This run uses the IHP SG13G2 PDK with a modified .lib file. The gates' delay, capacitance and power values were changed, so the results differ from those of the original IHP SG13G2. The other PDK files (.lef, .gds, wire RC) are unchanged.

### src/rtl/mdio_pkg.sv
// mdio_pkg
// Constants and types shared by the MDIO management-side generator and by
// receptorMDIO: frame layout, opcodes, widths, FSM state encoding and the
// debug view of the generator FSM.
package mdio_pkg;

  localparam int FRAME_W = 32;
  localparam int DATA_W  = 16;

  // Frame field bit positions (MSB first on the wire).
  localparam int FRM_ST_MSB    = 31;
  localparam int FRM_ST_LSB    = 30;
  localparam int FRM_OP_MSB    = 29;
  localparam int FRM_OP_LSB    = 28;
  localparam int FRM_PHYAD_MSB = 27;
  localparam int FRM_PHYAD_LSB = 23;
  localparam int FRM_REGAD_MSB = 22;
  localparam int FRM_REGAD_LSB = 18;
  localparam int FRM_TA_MSB    = 17;
  localparam int FRM_TA_LSB    = 16;
  localparam int FRM_DATA_MSB  = 15;
  localparam int FRM_DATA_LSB  = 0;

  localparam logic [1:0] OP_WRITE = 2'b01;
  localparam logic [1:0] OP_READ  = 2'b10;

  // Bit counter: loaded with the index of the first frame bit; a read frame
  // leaves SEND after the bit whose index is READ_LAST_TX (end of TA).
  localparam logic [4:0] BIT_CNT_INIT = 5'd31;
  localparam logic [4:0] READ_LAST_TX = 5'd16;

  typedef enum logic [1:0] {
    IDLE = 2'd0,
    SEND = 2'd1,
    RECV = 2'd2
  } mdio_state_e;

  // Debug view of the generator: FSM state, bit counter and MDC strobes.
  typedef struct packed {
    mdio_state_e state;
    logic [4:0]  bit_cnt;
    logic        rise_tick;
    logic        fall_tick;
  } mdio_dbg_t;

  // Only OP=10 is a read; every other opcode is serialized as a write.
  function automatic logic is_read_op(input logic [1:0] op);
    return op == OP_READ;
  endfunction

endpackage

### src/rtl/mdio_generator_mdc_divider.sv
// mdc_divider
// Generates MDC from CLK. While en_i is low MDC is held at 0 and the phase
// counter is cleared, so the first rising MDC edge comes MDC_HALF CLK cycles
// after en_i goes high.
// Ports:
//   clk_i        system clock
//   rst_ni       asynchronous active-low reset
//   en_i         run the divider (high while a frame is in progress)
//   mdc_o        registered management clock
//   rise_tick_o  high in the cycle whose closing CLK edge takes MDC to 1
//   fall_tick_o  high in the cycle whose closing CLK edge takes MDC to 0
module mdc_divider #(
  parameter int MDC_HALF = 1
) (
  input  logic clk_i,
  input  logic rst_ni,
  input  logic en_i,
  output logic mdc_o,
  output logic rise_tick_o,
  output logic fall_tick_o
);

  localparam int CW = (MDC_HALF > 1) ? $clog2(MDC_HALF) : 1;
  localparam logic [CW-1:0] CNT_LAST = CW'(MDC_HALF - 1);

  logic [CW-1:0] cnt_q, cnt_d;
  logic          mdc_q, mdc_d;
  logic          half_done;

  assign half_done   = en_i && (cnt_q == CNT_LAST);
  assign rise_tick_o = half_done && !mdc_q;
  assign fall_tick_o = half_done &&  mdc_q;
  assign mdc_o       = mdc_q;

  always_comb begin
    cnt_d = cnt_q;
    mdc_d = mdc_q;
    if (!en_i) begin
      cnt_d = '0;
      mdc_d = 1'b0;
    end else if (half_done) begin
      cnt_d = '0;
      mdc_d = !mdc_q;
    end else begin
      cnt_d = cnt_q + 1'b1;
    end
  end

  always_ff @(posedge clk_i or negedge rst_ni) begin
    if (!rst_ni) begin
      cnt_q <= '0;
      mdc_q <= 1'b0;
    end else begin
      cnt_q <= cnt_d;
      mdc_q <= mdc_d;
    end
  end

endmodule

### src/rtl/mdio_generator.sv
// mdio_generator
// Management-side MDIO controller. A 0->1 edge on MDIO_START seen in IDLE
// latches T_DATA and serializes it MSB first on MDIO_OUT (MDIO_OE=1), with
// MDIO_OUT changing only as MDC falls. Read frames (OP=10) release the line
// after TA and shift 16 bits of MDIO_IN into RD_DATA, then pulse DATA_RDY.
// Ports:
//   CLK         system clock
//   reset       asynchronous active-low reset
//   MDIO_START  start request (rising edge, ignored while busy)
//   T_DATA      32-bit management frame
//   MDIO_IN     serial data from the PHY
//   MDC         management clock, 0 when idle
//   MDIO_OUT    serial frame bit
//   MDIO_OE     high while this block drives the line
//   RD_DATA     last captured read data
//   DATA_RDY    one-CLK pulse when RD_DATA is updated
//   STATE_DBG   FSM state, bit counter and MDC strobes
// Handshake: no valid/ready; a start is accepted only in IDLE, and requests
// arriving while busy are dropped rather than queued.
module mdio_generator
  import mdio_pkg::*;
#(
  parameter int MDC_HALF = 1
) (
  input  logic               CLK,
  input  logic               reset,
  input  logic               MDIO_START,
  input  logic [FRAME_W-1:0] T_DATA,
  input  logic               MDIO_IN,
  output logic               MDC,
  output logic               MDIO_OUT,
  output logic               MDIO_OE,
  output logic [DATA_W-1:0]  RD_DATA,
  output logic               DATA_RDY,
  output mdio_dbg_t          STATE_DBG
);

  mdio_state_e        state_q, state_d;
  logic [FRAME_W-1:0] shift_q, shift_d;
  logic [4:0]         bit_cnt_q, bit_cnt_d;
  logic               rd_op_q, rd_op_d;
  logic [DATA_W-2:0]  rx_q, rx_d;
  logic [DATA_W-1:0]  rd_data_q, rd_data_d;
  logic               rdy_q, rdy_d;
  logic               start_q;
  logic               start_edge;
  logic               rise_tick, fall_tick;

  mdc_divider #(.MDC_HALF(MDC_HALF)) u_mdc_divider (
    .clk_i       (CLK),
    .rst_ni      (reset),
    .en_i        (state_q != IDLE),
    .mdc_o       (MDC),
    .rise_tick_o (rise_tick),
    .fall_tick_o (fall_tick)
  );

  assign start_edge = MDIO_START && !start_q;

  // The shift register MSB is the bit on the wire; it only moves on
  // fall_tick, so MDIO_OUT is stable across every MDC rising edge.
  assign MDIO_OE   = (state_q == SEND);
  assign MDIO_OUT  = (state_q == SEND) && shift_q[FRAME_W-1];
  assign RD_DATA   = rd_data_q;
  assign DATA_RDY  = rdy_q;
  assign STATE_DBG = '{state: state_q, bit_cnt: bit_cnt_q,
                       rise_tick: rise_tick, fall_tick: fall_tick};

  always_comb begin
    state_d   = state_q;
    shift_d   = shift_q;
    bit_cnt_d = bit_cnt_q;
    rd_op_d   = rd_op_q;
    rx_d      = rx_q;
    rd_data_d = rd_data_q;
    rdy_d     = 1'b0;
    case (state_q)
      IDLE: begin
        if (start_edge) begin
          shift_d   = T_DATA;
          bit_cnt_d = BIT_CNT_INIT;
          rd_op_d   = is_read_op(T_DATA[FRM_OP_MSB:FRM_OP_LSB]);
          state_d   = SEND;
        end
      end
      SEND: begin
        if (fall_tick) begin
          shift_d = {shift_q[FRAME_W-2:0], 1'b0};
          if (rd_op_q && (bit_cnt_q == READ_LAST_TX)) begin
            bit_cnt_d = bit_cnt_q - 5'd1;
            state_d   = RECV;
          end else if (bit_cnt_q == 5'd0) begin
            state_d = IDLE;
          end else begin
            bit_cnt_d = bit_cnt_q - 5'd1;
          end
        end
      end
      RECV: begin
        // fall_tick marks the CLK edge that ends the MDC high phase.
        if (fall_tick) begin
          rx_d = {rx_q[DATA_W-3:0], MDIO_IN};
          if (bit_cnt_q == 5'd0) begin
            rd_data_d = {rx_q, MDIO_IN};
            rdy_d     = 1'b1;
            state_d   = IDLE;
          end else begin
            bit_cnt_d = bit_cnt_q - 5'd1;
          end
        end
      end
      default: state_d = IDLE;
    endcase
  end

  always_ff @(posedge CLK or negedge reset) begin
    if (!reset) begin
      state_q   <= IDLE;
      shift_q   <= '0;
      bit_cnt_q <= '0;
      rd_op_q   <= 1'b0;
      rx_q      <= '0;
      rd_data_q <= '0;
      rdy_q     <= 1'b0;
      start_q   <= 1'b0;
    end else begin
      state_q   <= state_d;
      shift_q   <= shift_d;
      bit_cnt_q <= bit_cnt_d;
      rd_op_q   <= rd_op_d;
      rx_q      <= rx_d;
      rd_data_q <= rd_data_d;
      rdy_q     <= rdy_d;
      start_q   <= MDIO_START;
    end
  end

endmodule

### config.mk
export PLATFORM = ihp-sg13g2
export DESIGN_NAME = mdio_generator
export DESIGN_NICKNAME = d
export VERILOG_FILES = /design/src/rtl/mdio_pkg.sv /design/src/rtl/mdio_generator_mdc_divider.sv /design/src/rtl/mdio_generator.sv
export SDC_FILE = /design/constraint.sdc
export NUM_CORES = 1
export LEC_CHECK = 0
export ABC_AREA = 1
export CORE_AREA = 18 18 153 156
export CTS_BUF_LIST = sg13g2_buf_4
export DETAILED_ROUTE_END_ITERATION = 16
export DIE_AREA = 0 0 171 174
export DONT_BUFFER_PORTS = 1
export LIB_FILES = /design/modified/sg13g2_stdcell_typ_1p20V_25C.lib
export PLACE_DENSITY = 0.58
export SLEW_MARGIN = 20
export SYNTH_ARGS = -nofsm -noshare
export SYNTH_HDL_FRONTEND = slang
export SYNTH_SLANG_ARGS = --single-unit
### constraint.sdc
create_clock -name CLK -period 1.76 [get_ports CLK]
set_clock_uncertainty 0.15 [all_clocks]
set_input_delay 0.264 -clock CLK [delete_from_list [all_inputs] [get_ports CLK]]
set_output_delay 0.264 -clock CLK [all_outputs]
set_load 0.05 [all_outputs]
### ihp-sg13g2_excerpts/config.mk
# Some lines of ihp-sg13g2/config.mk
# A value set with ?= is a default, which the design's own settings replace.
export DONT_USE_CELLS += \
sg13g2_lgcp_1 \
sg13g2_sighold \
sg13g2_slgcp_1 \
sg13g2_dfrbp_2
export CORE_MARGIN ?= 17.5
export PLACE_DENSITY ?= 0.65
export MIN_ROUTING_LAYER    ?= Metal2
export MAX_ROUTING_LAYER    ?= Metal5
### ihp-sg13g2_excerpts/tech.lef
# Some lines of ihp-sg13g2/lef/sg13g2_tech.lef
LAYER Metal1
  TYPE ROUTING ;
  DIRECTION HORIZONTAL ;
  PITCH 0.42 ;
  WIDTH 0.16 ;
END Metal1
LAYER Metal2
  TYPE ROUTING ;
  DIRECTION VERTICAL ;
  PITCH 0.48 ;
  WIDTH 0.20 ;
END Metal2
LAYER Metal3
  TYPE ROUTING ;
  DIRECTION HORIZONTAL ;
  PITCH 0.42 ;
  WIDTH 0.20 ;
END Metal3
LAYER Metal4
  TYPE ROUTING ;
  DIRECTION VERTICAL ;
  PITCH 0.48 ;
  WIDTH 0.20 ;
END Metal4
LAYER Metal5
  TYPE ROUTING ;
  DIRECTION HORIZONTAL ;
  PITCH 0.42 ;
  WIDTH 0.20 ;
END Metal5
# Some lines of ihp-sg13g2/lef/sg13g2_stdcell.lef
SITE CoreSite
  CLASS CORE ;
  SIZE 0.48 BY 3.78 ;
END CoreSite
### ihp-sg13g2_excerpts/setRC.tcl
# Some lines of ihp-sg13g2/setRC.tcl
# Resistance in kohm and capacitance in pF, per um of wire. Final timing uses extracted values instead.
set_layer_rc -layer Metal2 -resistance 2.53519E-03 -capacitance 1.69121E-04
set_layer_rc -layer Metal3 -resistance 1.54329E-03 -capacitance 1.82832E-04
set_layer_rc -layer Metal4 -resistance 6.31424E-04 -capacitance 1.66454E-04
set_layer_rc -layer Metal5 -resistance 6.84051E-04 -capacitance 8.57431E-05
set_wire_rc -signal -resistance 2.07259E-03 -capacitance 1.73072E-04
set_wire_rc -clock -resistance 2.48603E-03 -capacitance 1.44812E-04
### ihp-sg13g2_excerpts/modified/cells.lib
/* Modified .lib (not the original IHP SG13G2 values) */
/* An excerpt, not the whole library; the values are the modified ones that the flow read. Cells:
   for some kinds of gate, the type with the most instances after synthesis of the first run. It
   also covers part of the worst setup path after layout of the first run. Delay tables are given
   for some arcs of that path, cut to the rows and columns near its slews and loads. Of an arc's
   conditions, only those that set its delay on the path are kept. Further tables are examples, with
   their first few index points only. Everything else is left out. */
/* /design/modified/sg13g2_stdcell_typ_1p20V_25C.lib (modified) */
library (sg13g2_stdcell_typ_1p20V_25C) {
  delay_model : table_lookup;
  capacitive_load_unit (1,pf);
  leakage_power_unit : "1pW";
  time_unit : "1ns";
  voltage_unit : "1V";
  input_threshold_pct_fall : 50;
  input_threshold_pct_rise : 50;
  nom_voltage : 1.2;
  output_threshold_pct_fall : 50;
  output_threshold_pct_rise : 50;
  slew_lower_threshold_pct_fall : 20;
  slew_lower_threshold_pct_rise : 20;
  slew_upper_threshold_pct_fall : 80;
  slew_upper_threshold_pct_rise : 80;
  power_lut_template (POWER_7x7ds1) {
    variable_1 : input_transition_time;
    variable_2 : total_output_net_capacitance;
  }
  lu_table_template (TIMING_DELAY_7x7ds1) {
    variable_1 : input_net_transition;
    variable_2 : total_output_net_capacitance;
  }
  power_lut_template (passive_POWER_7x1ds1) {
    variable_1 : input_transition_time;
  }
  cell (sg13g2_a21o_1) {
    area : 12.7008;
    cell_leakage_power : 182.04;
    pin (X) {
      direction : "output";
      function : "((A1*A2)+B1)";
      timing () {
        related_pin : "A1";
        timing_sense : positive_unate;
        timing_type : combinational;
        cell_rise (TIMING_DELAY_7x7ds1) {
          index_1 ("0.0186, 0.0966");
          index_2 ("0.001, 0.0234");
          values ( \
            "0.122768, 0.230219", \
            "0.177297, 0.284938" \
          );
        }
      }
    }
    pin (A1) {
      direction : "input";
      capacitance : 0.00288063;
    }
    pin (A2) {
      direction : "input";
      capacitance : 0.00297578;
    }
    pin (B1) {
      direction : "input";
      capacitance : 0.00278953;
    }
  }
  cell (sg13g2_buf_1) {
    area : 7.2576;
    cell_leakage_power : 79.4282;
    pin (X) {
      direction : "output";
      function : "A";
    }
    pin (A) {
      direction : "input";
      capacitance : 0.00294241;
    }
  }
  cell (sg13g2_buf_2) {
    area : 9.072;
    pin (X) {
      direction : "output";
      function : "A";
      timing () {
        related_pin : "A";
        timing_sense : positive_unate;
        timing_type : combinational;
        cell_rise (TIMING_DELAY_7x7ds1) {
          index_1 ("0.0966, 0.174");
          index_2 ("0.001, 0.0468");
          values ( \
            "0.11408, 0.200962", \
            "0.143634, 0.232323" \
          );
        }
      }
    }
    pin (A) {
      direction : "input";
      capacitance : 0.00340504;
    }
  }
  cell (sg13g2_dfrbpq_1) {
    area : 48.9888;
    cell_leakage_power : 408.413;
    pin (Q) {
      direction : "output";
      function : "IQ";
    }
    pin (CLK) {
      direction : "input";
      capacitance : 0.00290816;
      internal_power () {
        rise_power (passive_POWER_7x1ds1) {
          index_1 ("0.0186, 0.0966, 0.174");
          values ( \
            "0.0055234, 0.00533025, 0.00534345" \
          );
        }
      }
    }
    pin (D) {
      direction : "input";
      capacitance : 0.0014906;
    }
    pin (RESET_B) {
      direction : "input";
      capacitance : 0.00534099;
    }
    ff (IQ,IQN) {
      clear : "RESET_B'";
      clocked_on : "CLK";
      next_state : "D";
    }
  }
  cell (sg13g2_dfrbpq_2) {
    area : 50.8032;
    pin (Q) {
      direction : "output";
      function : "IQ";
      timing () {
        related_pin : "CLK";
        timing_sense : non_unate;
        timing_type : rising_edge;
        cell_fall (TIMING_DELAY_7x7ds1) {
          index_1 ("0.0186, 0.0966, 0.174");
          index_2 ("0.001, 0.0468");
          values ( \
            "0.203491, 0.279586", \
            "0.249335, 0.325342", \
            "0.280219, 0.35622" \
          );
        }
      }
    }
    pin (CLK) {
      direction : "input";
      capacitance : 0.00291801;
    }
    pin (D) {
      direction : "input";
      capacitance : 0.00149444;
    }
    pin (RESET_B) {
      direction : "input";
      capacitance : 0.00538726;
    }
    ff (IQ,IQN) {
      clear : "RESET_B'";
      clocked_on : "CLK";
      next_state : "D";
    }
  }
  cell (sg13g2_inv_1) {
    area : 5.4432;
    cell_leakage_power : 53.5527;
    pin (Y) {
      direction : "output";
      function : "!(A)";
      timing () {
        related_pin : "A";
        timing_sense : negative_unate;
        timing_type : combinational;
        cell_rise (TIMING_DELAY_7x7ds1) {
          index_1 ("0.0186, 0.0966, 0.174");
          index_2 ("0.001, 0.0234, 0.039");
          values ( \
            "0.0267341, 0.110366, 0.166578", \
            "0.0517834, 0.165593, 0.224045", \
            "0.0642971, 0.209339, 0.274608" \
          );
        }
      }
    }
    pin (A) {
      direction : "input";
      capacitance : 0.00332624;
    }
  }
  cell (sg13g2_mux2_1) {
    area : 18.144;
    cell_leakage_power : 238.949;
    pin (X) {
      direction : "output";
      function : "(!S*A0)+(S*A1)";
      timing () {
        related_pin : "A0";
        timing_sense : positive_unate;
        timing_type : combinational;
        cell_rise (TIMING_DELAY_7x7ds1) {
          index_1 ("0.0186, 0.0966, 0.174");
          index_2 ("0.001, 0.0234, 0.039");
          values ( \
            "0.0793178, 0.150218, 0.194784", \
            "0.114972, 0.186207, 0.23087", \
            "0.139235, 0.211366, 0.256173" \
          );
        }
      }
    }
    pin (A0) {
      direction : "input";
      capacitance : 0.00408741;
    }
    pin (A1) {
      direction : "input";
      capacitance : 0.00424038;
    }
    pin (S) {
      direction : "input";
      capacitance : 0.00742396;
    }
  }
  cell (sg13g2_nand2_1) {
    area : 7.2576;
    cell_leakage_power : 57.6844;
    pin (Y) {
      direction : "output";
      function : "!(A*B)";
      timing () {
        related_pin : "A";
        timing_sense : negative_unate;
        timing_type : combinational;
        cell_fall (TIMING_DELAY_7x7ds1) {
          index_1 ("0.0186, 0.0966, 0.174");
          index_2 ("0.001, 0.0234");
          values ( \
            "0.0331642, 0.136556", \
            "0.0582243, 0.182159", \
            "0.07235, 0.221318" \
          );
        }
      }
      internal_power () {
        related_pin : "B";
        rise_power (POWER_7x7ds1) {
          index_1 ("0.0186, 0.0966");
          index_2 ("0.001, 0.0234, 0.039");
          values ( \
            "0.00163043, 0.00175375, 0.00173312", \
            "0.00150292, 0.00163996, 0.00164431" \
          );
        }
      }
    }
    pin (A) {
      direction : "input";
      capacitance : 0.00392486;
    }
    pin (B) {
      direction : "input";
      capacitance : 0.00405024;
    }
  }
  cell (sg13g2_nand2_2) {
    area : 10.8864;
    pin (Y) {
      direction : "output";
      function : "!(A*B)";
      timing () {
        related_pin : "B";
        timing_sense : negative_unate;
        timing_type : combinational;
        cell_rise (TIMING_DELAY_7x7ds1) {
          index_1 ("0.174, 0.3294, 0.6408");
          index_2 ("0.001, 0.0468");
          values ( \
            "0.0673193, 0.184851", \
            "0.0854261, 0.244541", \
            "0.106806, 0.33133" \
          );
        }
      }
    }
    pin (A) {
      direction : "input";
      capacitance : 0.0076046;
    }
    pin (B) {
      direction : "input";
      capacitance : 0.00776986;
    }
  }
  cell (sg13g2_nand3_1) {
    area : 9.072;
    pin (Y) {
      direction : "output";
      function : "!(A*B*C)";
      timing () {
        related_pin : "B";
        timing_sense : negative_unate;
        timing_type : combinational;
        cell_fall (TIMING_DELAY_7x7ds1) {
          index_1 ("0.0186, 0.0966, 0.174, 0.3294");
          index_2 ("0.001, 0.0234");
          values ( \
            "0.0586463, 0.207507", \
            "0.087231, 0.245372", \
            "0.106081, 0.280072", \
            "0.131496, 0.33938" \
          );
        }
      }
    }
    pin (A) {
      direction : "input";
      capacitance : 0.00391649;
    }
    pin (B) {
      direction : "input";
      capacitance : 0.00409291;
    }
    pin (C) {
      direction : "input";
      capacitance : 0.00405167;
    }
  }
  cell (sg13g2_nor2_2) {
    area : 10.8864;
    cell_leakage_power : 116.103;
    pin (Y) {
      direction : "output";
      function : "!(A+B)";
      timing () {
        related_pin : "A";
        timing_sense : negative_unate;
        timing_type : combinational;
        cell_rise (TIMING_DELAY_7x7ds1) {
          index_1 ("0.0186, 0.0966, 0.174");
          index_2 ("0.001, 0.0234, 0.039");
          values ( \
            "0.065789, 0.177359, 0.253105", \
            "0.104756, 0.22862, 0.305695", \
            "0.124566, 0.268419, 0.34999" \
          );
        }
      }
    }
    pin (A) {
      direction : "input";
      capacitance : 0.00708005;
    }
    pin (B) {
      direction : "input";
      capacitance : 0.00683727;
    }
  }
  cell (sg13g2_o21ai_1) {
    area : 9.072;
    cell_leakage_power : 100.046;
    pin (Y) {
      direction : "output";
      function : "!((A1+A2)*B1)";
      timing () {
        related_pin : "B1";
        timing_sense : negative_unate;
        timing_type : combinational;
        when : "(!A1 * A2)";
        cell_rise (TIMING_DELAY_7x7ds1) {
          index_1 ("0.0186, 0.0966");
          index_2 ("0.001, 0.0234");
          values ( \
            "0.0298809, 0.118404", \
            "0.0569909, 0.167872" \
          );
        }
      }
      internal_power () {
        related_pin : "B1";
        rise_power (POWER_7x7ds1) {
          index_1 ("0.0186, 0.0966, 0.174");
          index_2 ("0.001, 0.0234");
          values ( \
            "0.0012083, 0.00157471", \
            "0.00109887, 0.00140631", \
            "0.00120466, 0.00130311" \
          );
        }
      }
    }
    pin (A1) {
      direction : "input";
      capacitance : 0.00374242;
    }
    pin (A2) {
      direction : "input";
      capacitance : 0.00370807;
    }
    pin (B1) {
      direction : "input";
      capacitance : 0.00356269;
    }
  }
  cell (sg13g2_or2_1) {
    area : 9.072;
    cell_leakage_power : 81.5754;
    pin (X) {
      direction : "output";
      function : "(A+B)";
      timing () {
        related_pin : "A";
        timing_sense : positive_unate;
        timing_type : combinational;
        cell_rise (TIMING_DELAY_7x7ds1) {
          index_1 ("0.0186, 0.0966");
          index_2 ("0.001, 0.0234");
          values ( \
            "0.0980781, 0.212873", \
            "0.162743, 0.278449" \
          );
        }
      }
    }
    pin (A) {
      direction : "input";
      capacitance : 0.00306125;
    }
    pin (B) {
      direction : "input";
      capacitance : 0.00284843;
    }
  }
}
# results with the modified .lib
---- Yosys cells after proc, flatten, opt, wreduce, memory -nomap -nowiden ----
Cells that the tools add are included.
storage, ports and cells
  register bits after elaboration ......... 75
  bits of input ports ..................... 36
  output and inout bits ................... 29
  logic and storage cells ................. 62
cells by class
  $add $sub $neg .......................... 2
  equality and inequality tests ........... 8
  multiplexer cells ....................... 22
  bitwise logic cells ..................... 1
  reductions and logical operators ........ 19
operator list
  kind                                                  number
  two-way mux 32 bit                                    2
  one-hot mux 32 bit (2 select lines)                   1
  two-way mux 5 bit                                     5
  one-hot mux 5 bit (3 select lines)                    1
  two-way mux 2 bit                                     5
  AND reduction 3 bit                                   3
  two-way mux 1 bit                                     7
  logical AND 1 bit                                     6
  != test 2 bit (second input constant)                 3
  one-hot mux 2 bit (3 select lines)                    1
  equality test 5 bit (second input constant)           1
  logical NOT 5 bit                                     1
  subtractor 5 x 1 -> 5 bit (second input constant)     1
  equality test 2 bit (second input constant)           2
  AND reduction 2 bit                                   2
  AND reduction 4 bit                                   1
  nonzero test 2 bit                                    2
  nonzero test 3 bit                                    1
  equality test 2 x 1 -> 1 bit (second input constant)  1
  logical NOT 1 bit                                     2
  logical NOT 2 bit                                     1
  != test 2 x 1 -> 1 bit (second input constant)        1
  adder 1 bit (second input constant)                   1
  NOT 1 bit                                             1

---- Logic depth before layout (Yosys ltp) ----
Gate-level depths: netlist of the first run.
  depth after elaboration ................. 5
  gate-level depth with buffers ........... 11
  depth with buffers taken out ............ 10

---- By module ----
From an unflattened synthesis of the first run, not the netlist that was laid out.
unflattened totals
  cell total of the unflattened synthesis .. 410
  area, all modules ....................... 6,312.3 sq um
modules (own cells, without submodules)
  module          times used  cells an instance  area an instance (sq um)  sequential area each (sq um)
  mdio_generator  1           403                6,221.6                   3,576.2
  mdc_divider     1           7                  90.7                      49.0

---- Worst setup path before layout of the first run ----
Ideal clock, no wire load.
  path type ............................... reg2reg
  start point ............................. register state_q[1]
  end point ............................... register shift_q[14]
  library setup time ...................... 161 ps
  arrival ................................. 1,603 ps
  required time ........................... 1,449 ps
  path slack .............................. -154 ps
  cell stages (with the launch flop) ...... 10
  buffers on the path ..................... 3
  clock period less this slack ............ 1,914 ps
  path through ............................ dfrbpq_1 -> inv_1 -> nand2_1 -> buf_2 -> inv_2 -> nand2_1 -> nand2_2 -> buf_2 -> buf_2 -> o21ai_1
on the way
  elaborated cells between the ends (all ways) .. 10
  classes of those cells .................. 3 x eq/ne; 1 x mux; 6 x reduce/logical
RTL lines
  element                                                                               RTL line               text
  start, declared                                                                       mdio_generator.sv:38   mdio_state_e state_q, state_d;
  start signal, assigned                                                                mdio_generator.sv:127  state_q <= state_d;
  equality test 2 x 1 -> 1 bit (*)                                                      n/a
  via MDIO_OE                                                                           mdio_generator.sv:32   output logic MDIO_OE,
  != test 2 x 1 -> 1 bit (no source line) / nonzero test 2 bit (equally long branches)  n/a
  AND reduction 3 bit (no source line)                                                  n/a
  end signal, assigned                                                                  mdio_generator.sv:128  shift_q <= shift_d;
  end, declared                                                                         mdio_generator.sv:39   logic [FRAME_W-1:0] shift_q, shift_d;
Mark *: on every way through the listed nets, which the timed path passes. The rest lies on a longest branch.
A chain may end at the register's enable or synchronous reset.

---- Worst setup path after layout of the first run ----
  start point ............................. register state_q[1]
  end point ............................... register shift_q[9]
on the way
  longest elaborated chain between the ends .. 5
  elaborated cells between the ends (all ways) .. 10
  classes of those cells .................. 3 x eq/ne; 1 x mux; 6 x reduce/logical
RTL lines
  element                                  RTL line                          text
  nonzero test 2 bit                       mdio_generator.sv:52              .en_i (state_q != IDLE),
  logical AND 1 bit                        mdio_generator_mdc_divider.sv:30  assign half_done = en_i && (cnt_q == CNT_LAST);
  logical AND 1 bit                        mdio_generator_mdc_divider.sv:32  assign fall_tick_o = half_done && mdc_q;
  != test 2 x 1 -> 1 bit (no source line)  n/a
  AND reduction 3 bit (no source line)     n/a
Several ways; a longest one is shown, not always the timed one.

---- The excerpt's cells in the synthesized netlist of the first run ----
instances and area
  cell                          number  total area (sq um)
  nand2_1                       119     863.7
  o21ai_1                       106     961.6
  dfrbpq_1                      74      3,625.2
  inv_1                         72      391.9
  buf_1                         15      108.9
  buf_2                         3       27.2
  nand3_1                       3       27.2
  nand2_2                       2       21.8
  mux2_1                        1       18.1
  a21o_1                        1       12.7
  nor2_2                        1       10.9
  or2_1                         1       9.1
  types not in the excerpt (6)  14      176.0
  all cells                     412     6,254.2

---- Slew, load and delay along the final worst setup path of the first run ----
Loads are pin plus wire capacitance. Wire resistance can move a delay away from a plain table lookup.
launch
  path type ............................... reg2reg
  clock arrival at the launching flip-flop .. 0.3791 ns
arcs
  cell      timing arc  transitions   input wire delay (ns)  slew at the input (ns)  fanout  load capacitance (pF)  cell delay (ns)  arrival at the output (ns)
  dfrbpq_2  CLK -> Q    rise -> fall  0.0000                 0.0582                  4       0.0214                 0.2605           0.6396
  nor2_2    A -> Y      fall -> rise  0.0001                 0.0552                  2       0.0168                 0.1668           0.8065
  nand3_1   B -> Y      rise -> fall  0.0002                 0.1497                  2       0.0172                 0.2224           1.0291
  nand2_2   B -> Y      fall -> rise  0.0003                 0.1878                  6       0.0414                 0.1752           1.2046
  buf_2     A -> X      rise -> rise  0.0006                 0.1432                  6       0.0462                 0.2180           1.4233
  buf_2     A -> X      rise -> rise  0.0009                 0.1257                  4       0.0198                 0.1610           1.5852
  nand2_1   A -> Y      rise -> fall  0.0002                 0.0649                  1       0.0062                 0.0751           1.6606
  o21ai_1   B1 -> Y     fall -> rise  0.0001                 0.0617                  1       0.0040                 0.0585           1.7192
at the end point
  arrival ................................. 1.7192 ns
  required time ........................... 1.8354 ns
  path slack .............................. 0.1162 ns

# results with the modified .lib
==> results of run 1 <==
[power by group]
part | switching (mW) | internal, mW
registers | 0.0980 | 1.39
clock network | 0.440 | 0.231
logic | 1.16 | 0.437
total | 1.70 | 2.06
[routing by layer]
layer | share of wire, % | track usage (%) | up-vias
Metal5 | 0 | 0 | -
Metal4 | 1.2 | 0.0745 | 0
Metal3 | 47 | 8.82 | 22
Metal2 | 52 | 12.1 | 1218
Metal1 | - | - | 1518
[cells by family (layout without fill, tap and decap cells)]
group,after synthesis,after routing
and+or+nand+nor,134,134
AOI/OAI and AO/OA,107,107
DFF,74,74
buffers and inverters,96,190
muxes,1,1
[registers in the layout, summed over array words and instances, names as in the netlist]
name                 flops
rd_op_q                  1
start_q                  1
bit_cnt_q                5
shift_q                 32
rx_q                    15
DATA_RDY                 1
state_q                  2
RD_DATA                 16
u_mdc_divider.mdc_o      1
[cell usage in the layout (no fill, tap or decap)]
| cell | n |
|---|---|
| buf_4 | 20 |
| or2_2 | 1 |
| inv_4 | 2 |
| nor2_2 | 2 |
| dfrbpq_2 | 4 |
| inv_1 | 82 |
| dfrbpq_1 | 70 |
| nand2_2 | 3 |
| nand2b_1 | 4 |
| nand3_1 | 3 |
| a21o_1 | 1 |
| nand2_1 | 118 |
| inv_2 | 4 |
| nand4_1 | 3 |
| buf_8 | 7 |
| buf_2 | 12 |
| mux2_1 | 1 |
| buf_1 | 28 |
| dlygate4sd3_1 | 35 |
| o21ai_1 | 106 |
[timing repair]
| action | CTS | global route |
|---|---|---|
| endpoints found under the hold margin | 110 | 74 |
| pin swaps | 0 | 2 |
| setup buffers | 0 | 1 |
| resized for setup | 3 | 8 |
| endpoints found under the setup margin | 2 | 30 |
[metrics by stage]
step / hold slack (ns) / power, mW / util, % / instance area (µm²)
floorplan: 0.153 / 2.61 / - / 6270
CTS: -0.142 / 3.77 / 40.7 / 7440
finish: -0.147 / 3.76 / 40.9 / 7480
global placement: 0.154 / 3.00 / 35.8 / 6540
global route: -0.189 / 4.09 / 40.9 / 7480
detailed placement: 0.154 / 3.05 / 35.8 / 6540
[critical path, stage by stage (launching register included)]
cell and delay, ns:
dfrbpq_2 0.26, nor2_2 0.17, nand3_1 0.22, nand2_2 0.18, buf_2 0.22, buf_2 0.16
nand2_1 0.08, o21ai_1 0.06
[worst min-delay path by stage]
| stage | from | endpoint | slack, ns | depth (start not counted) |
|---|---|---|---|---|
| 3_3_place_gp | MDIO_START | start_q | 0.15 | 0 |
| 3_5_place_dp | MDIO_START | start_q | 0.15 | 0 |
| 5_1_grt | reset | shift_q[10] | -0.19 | 0 |
| 4_1_cts | reset | shift_q[9] | -0.14 | 0 |
| 6_report | reset | shift_q[10] | -0.15 | 0 |
| 2_1_floorplan | MDIO_START | start_q | 0.15 | 0 |
[cell type report]
class                           instances  area [µm²]
Clock buffer                           17         247
Clock inverter                         14        76.2
Fill cell                            1133       10800
Inverter                               74         421
Multi-Input combinational cell        242        2010
Sequential cell                        74        3630
Timing Repair Buffer                   85        1090
==> results.toml, run 1 <==
[status]
status = "finished with violations"
violations = "negative hold slack, max-fanout violations"

[placement]
placed_cells = 439
place_ws_ns = 0.111
post-dp-hpwl_um = 7680
io_buffers = 0
gp_congestion = 0.515

[timing]
setup_tns_ns = 0
worst_pin_slew_ns = 0.333
slew_headroom_pct = 86.7
holdWs_ns = -0.147
fin_crit_ns = 1.64
setup_violations = 0
final_max_slew_viol_count = 0
max_freq_mhz = 608
finalWorstSetupSlack_ns = 0.116
hold_viol_final = 74
drv_fanout = 1
period_share_pct = 93.4

[synth]
yosysSeqAreaShare_pct = 58.0
yosys.area_share.xor_xnor_pct = 0
syn-num-nets = 448
ys.flop_type = "dfrbpq_1"
syn_area_um2 = 6250
yosysTopAreaCell = "dfrbpq_1"
synth_common_cells = "119 x nand2_1, 106 x o21ai_1, 74 x dfrbpq_1"
ys_ff_latch = 74
synth_compound_area_share_pct = 15.6
synth.most_common_cell = "nand2_1"
syn_inst = 412
synth_top_area_share_pct = 58.0
synth.area.mux_share_pct = 0.290
synth.area.top_cells = "dfrbpq_1 58%, o21ai_1 15%, nand2_1 14%"
yosysUniqueCellTypes = 18
syn_area_per_cell_um2 = 15.2
synth_comb_area_leader = "simple AND/OR/NAND/NOR gates"
synth-simple-area-share_pct = 16.1
ys_warn_count = 1

[worst_setup_path]
cp-startpoint = "state_q[1]"
cp_max_fo = 6
reg2reg_depth = 7
critPathCapture = "shift_q[9]"
r2r_slack_ns = 0.12
worstSetupPathType = "reg -> reg"
rr_endpoint = "shift_q[9]"
cp.arrival_ns = 1.72
startpoint_type = "flip-flop"
worstPathRequired_ns = 1.84
worst_setup_path_end_kind = "flip-flop"
r2r-start = "state_q[1]"

[power_and_ir_drop]
p_per_area_nw_per_um2 = 503
p_leak_nw = 842
ir_drop_uv = 4150

[grt]
grt_max_degree = 75
grt_pass1_vias = 2911
antenna_found_initial = 0
grt.total_usage_pct = 5.17
grt_pass1_wl_um = 17800
grt_remaining_overflow = 0

[routing]
wl_metal2_um = 5600
vias = 2758
drc = 0
wl_per_cell_um = 21.4
initialDrtViolationCount = 94
viasPerCell = 5.45
dr_wl_metal4_um = 128
metal3_length_um = 5080
dr.pass1.iters = 4
routed_wl_um = 10800
detail-route-antenna-nets = 0

[die]
core-area_um2 = 18300
rows = 36
io_pins = 65
die_w_um = 171
die_h_um = 174
initial_utilization_pct = 34.2
die_area_um2 = 29800
nWellTaps = 0

[clocking]
cts-root-buf = "buf_4"
cts_tree = "built"
cts_hold_buf = 35
cts_buffer_depth = 2
htreeDepth = 4
numClockSinks = 74
clk_pin_slew_ns = 0.06
clock_latency_ns = 0.38
cts_made_buffers = 17

[layout]
antenna_cells = 0
fin_cells = 506
area_growth_pct = 19.6
num-nets-final = 530
drive_gt1_share_pct = 10.9

[min_path]
min_path_type = "in -> async"

[job]
maxCapViolCount = 0
No activity file was read; power rests on OpenSTA's default activity.
==> inputs of run 2 (changes only) <==
--- a/config.mk
+++ b/config.mk
@@ -8,6 +8,7 @@
 export ABC_AREA = 1
 export CORE_AREA = 18 18 153 156
 export CTS_BUF_LIST = sg13g2_buf_4
+export CTS_CLUSTER_SIZE = 8
 export DETAILED_ROUTE_END_ITERATION = 16
 export DIE_AREA = 0 0 171 174
 export DONT_BUFFER_PORTS = 1
==> constraint.sdc (replaced) <==
create_clock -name CLK -period 1.76 [get_ports CLK]
set_clock_uncertainty 0.15 [all_clocks]
set_input_delay 0.352 -clock CLK [delete_from_list [all_inputs] [get_ports CLK]]
set_output_delay 0.352 -clock CLK [all_outputs]
set_load 0.05 [all_outputs]
# results with the modified .lib
==> run 2 against run 1 <==
  * The run still ends with negative hold slack, max-fanout violations unresolved
  * Via count fell by 4.0%
  * Non-clock buffer count fell by 28
  * Core utilization fell by 2.3 points
  * Worst setup slack improved by 0.0020 ns
  * Cell area fell by 5.7%
  * Final cell count fell by 5.5%
  * Hold slack improved by 0.074 ns
  * Clock power rose by 0.7%
  * Sequential share of layout area rose by 2.9 points
==> results.toml, run 2 (synthesis gave the netlist of run 1 again) <==
[layout]
final_cell_mix = "117 x nand2_1, 106 x o21ai_1, 80 x inv_1"
multiInputGateArea_um2 = 2010
area_growth_pct = 12.8
fin_cells = 478
num-nets-final = 502
seqCellArea_um2 = 3630
antenna_cells = 0
largest_reg_flops = 32
nFillCells = 1164
final_common_cell = "nand2_1"
drive_gt1_share_pct = 11.9
largest_register = "shift_q"

[timing]
holdWs_ns = -0.0730
max_freq_mhz = 609
fin_crit_ns = 1.64
slew_headroom_pct = 86.2
final_max_slew_viol_count = 0
period_share_pct = 93.3
setup_tns_ns = 0
hold_viol_final = 74
drv_fanout = 1
rsz0062_at_grt = "yes"
worst_pin_slew_ns = 0.347
setup_violations = 0

[clocking]
htreeDepth = 4
clock_latency_ns = 0.40
cts_made_buffers = 17
cts_tree = "built"
cts_buffer_depth = 2
clk_pin_slew_ns = 0.06
numClockSinks = 74
cts-root-buf = "buf_4"

[die]
io_pins = 65
die_h_um = 174
core-area_um2 = 18300
rows = 36
nWellTaps = 0
initial_utilization_pct = 34.2
die_w_um = 171
die_area_um2 = 29800

[routing]
drc = 0
viasPerCell = 5.54
detail-route-antenna-nets = 0
routed_wl_um = 10400
wl_per_cell_um = 21.8
dr.pass1.iters = 4
vias = 2648
initialDrtViolationCount = 109

[worst_setup_path]
cp_max_fo = 7
slowest_delay_ns = 0.41
worst_setup_path_end_kind = "flip-flop"
worstSetupPathType = "reg -> reg"
rr_endpoint = "RD_DATA[4]"
r2r_slack_ns = 0.12
crit_family = "simple AND/OR/NAND/NOR gates"
critPathSlowestCell = "or2_2"
crit_path_cell_trace = "inv_1 -> nand2_1 -> inv_1 -> nand2_1 -> or2_2 -> buf_4 -> o21ai_1"
worstPathRequired_ns = 1.84
r2r-start = "state_q[0]"
cp-startpoint = "state_q[0]"
path_depth = 7
cp.arrival_ns = 1.72
startpoint_type = "flip-flop"
critPathBufInv = 3
reg2reg_depth = 7
critPathCapture = "RD_DATA[4]"

[grt]
grt.total_usage_pct = 5.00
grt.metal4_usage_pct = 0
grt_pass1_vias = 2751
metal3_usage_pct = 8.84
antenna_found_initial = 0
grt_remaining_overflow = 0
grt_max_degree = 75
grt_pass1_wl_um = 16800
top_usage_layer = "Metal2"
metal2_usage_pct = 11.4

[placement]
io_buffers = 0
placed_cells = 437
gp_congestion = 0.514
post-dp-hpwl_um = 7650

[power_and_ir_drop]
p_clk_share_pct = 18.2
p_int_mw = 2.04
p_leak_nw = 866
switching_power_mw = 1.68
p_per_area_nw_per_um2 = 528
seq_power_share_pct = 40.2
ir_drop_uv = 5880
comb_power_share_pct = 41.6
total_power_mw = 3.72
swShare_pct = 45.2

[status]
status = "finished with violations"
violations = "negative hold slack, max-fanout violations"

[min_path]
min_path_type = "in -> async"

[job]
maxCapViolCount = 0
run 2: changes by cell type in the layout (fill, tap and decap cells not counted):
cell,change
buf_2,-4
buf_4,+3
dlygate4sd3_1,-27
inv_1,-2
inv_2,+2
nand2_1,-1
nand2_2,+1
run 2: repair_timing:
item / in CTS / in global routing
setup buffers: 0 / 2
endpoints found under the setup margin: 4 / 20
resized for setup: 5 / 6
hold buffers: 5 / 3
endpoints found under the hold margin: 51 / 77
run 2: worst min-delay path by stage:
stage	from	endpoint	cells after the start
6_report	reset	shift_q[10]	0
5_1_grt	reset	shift_q[11]	0
3_5_place_dp	rx_q[14]	rx_q[14]	2
3_3_place_gp	shift_q[0]	shift_q[0]	2
4_1_cts	reset	shift_q[10]	0
2_1_floorplan	shift_q[1]	shift_q[1]	2
run 2: cell type report:
| class | instances | share of cell area (%) |
|---|---|---|
| clock buffers | 17 | 3.50 |
| clock inverters | 14 | 1.08 |
| inverters | 74 | 6.02 |
| flip-flops and latches | 74 | 51.5 |
| repair buffers | 57 | 9.34 |
| multi-input cells | 242 | 28.6 |
run 2: power by group through the flow:
stage               clock (mW)  sequential (mW)  combinational, mW
floorplan                    0             1.62              0.986
global placement             0             1.51               1.51
detailed placement           0             1.51               1.53
CTS                      0.709             1.50               1.54
global route             0.784             1.52               1.74
finish                   0.677             1.50               1.55
run 2: per-layer routing:
layer   up-vias  wire length, µm
Metal5        -                0
Metal4        0               44
Metal3       13             5100
Metal2     1171             5280
Metal1     1464                -
run 2: stage by stage:
stage	utilization (%)	setup slack, ns	instance area [µm²]
6_report	38.6	0.118	7050
5_1_grt	38.6	-0.0475	7050
4_1_cts	38.1	0.00332	6970
3_5_place_dp	35.9	0.0856	6560
3_3_place_gp	35.9	0.124	6560
2_1_floorplan	-	0.00147	6270
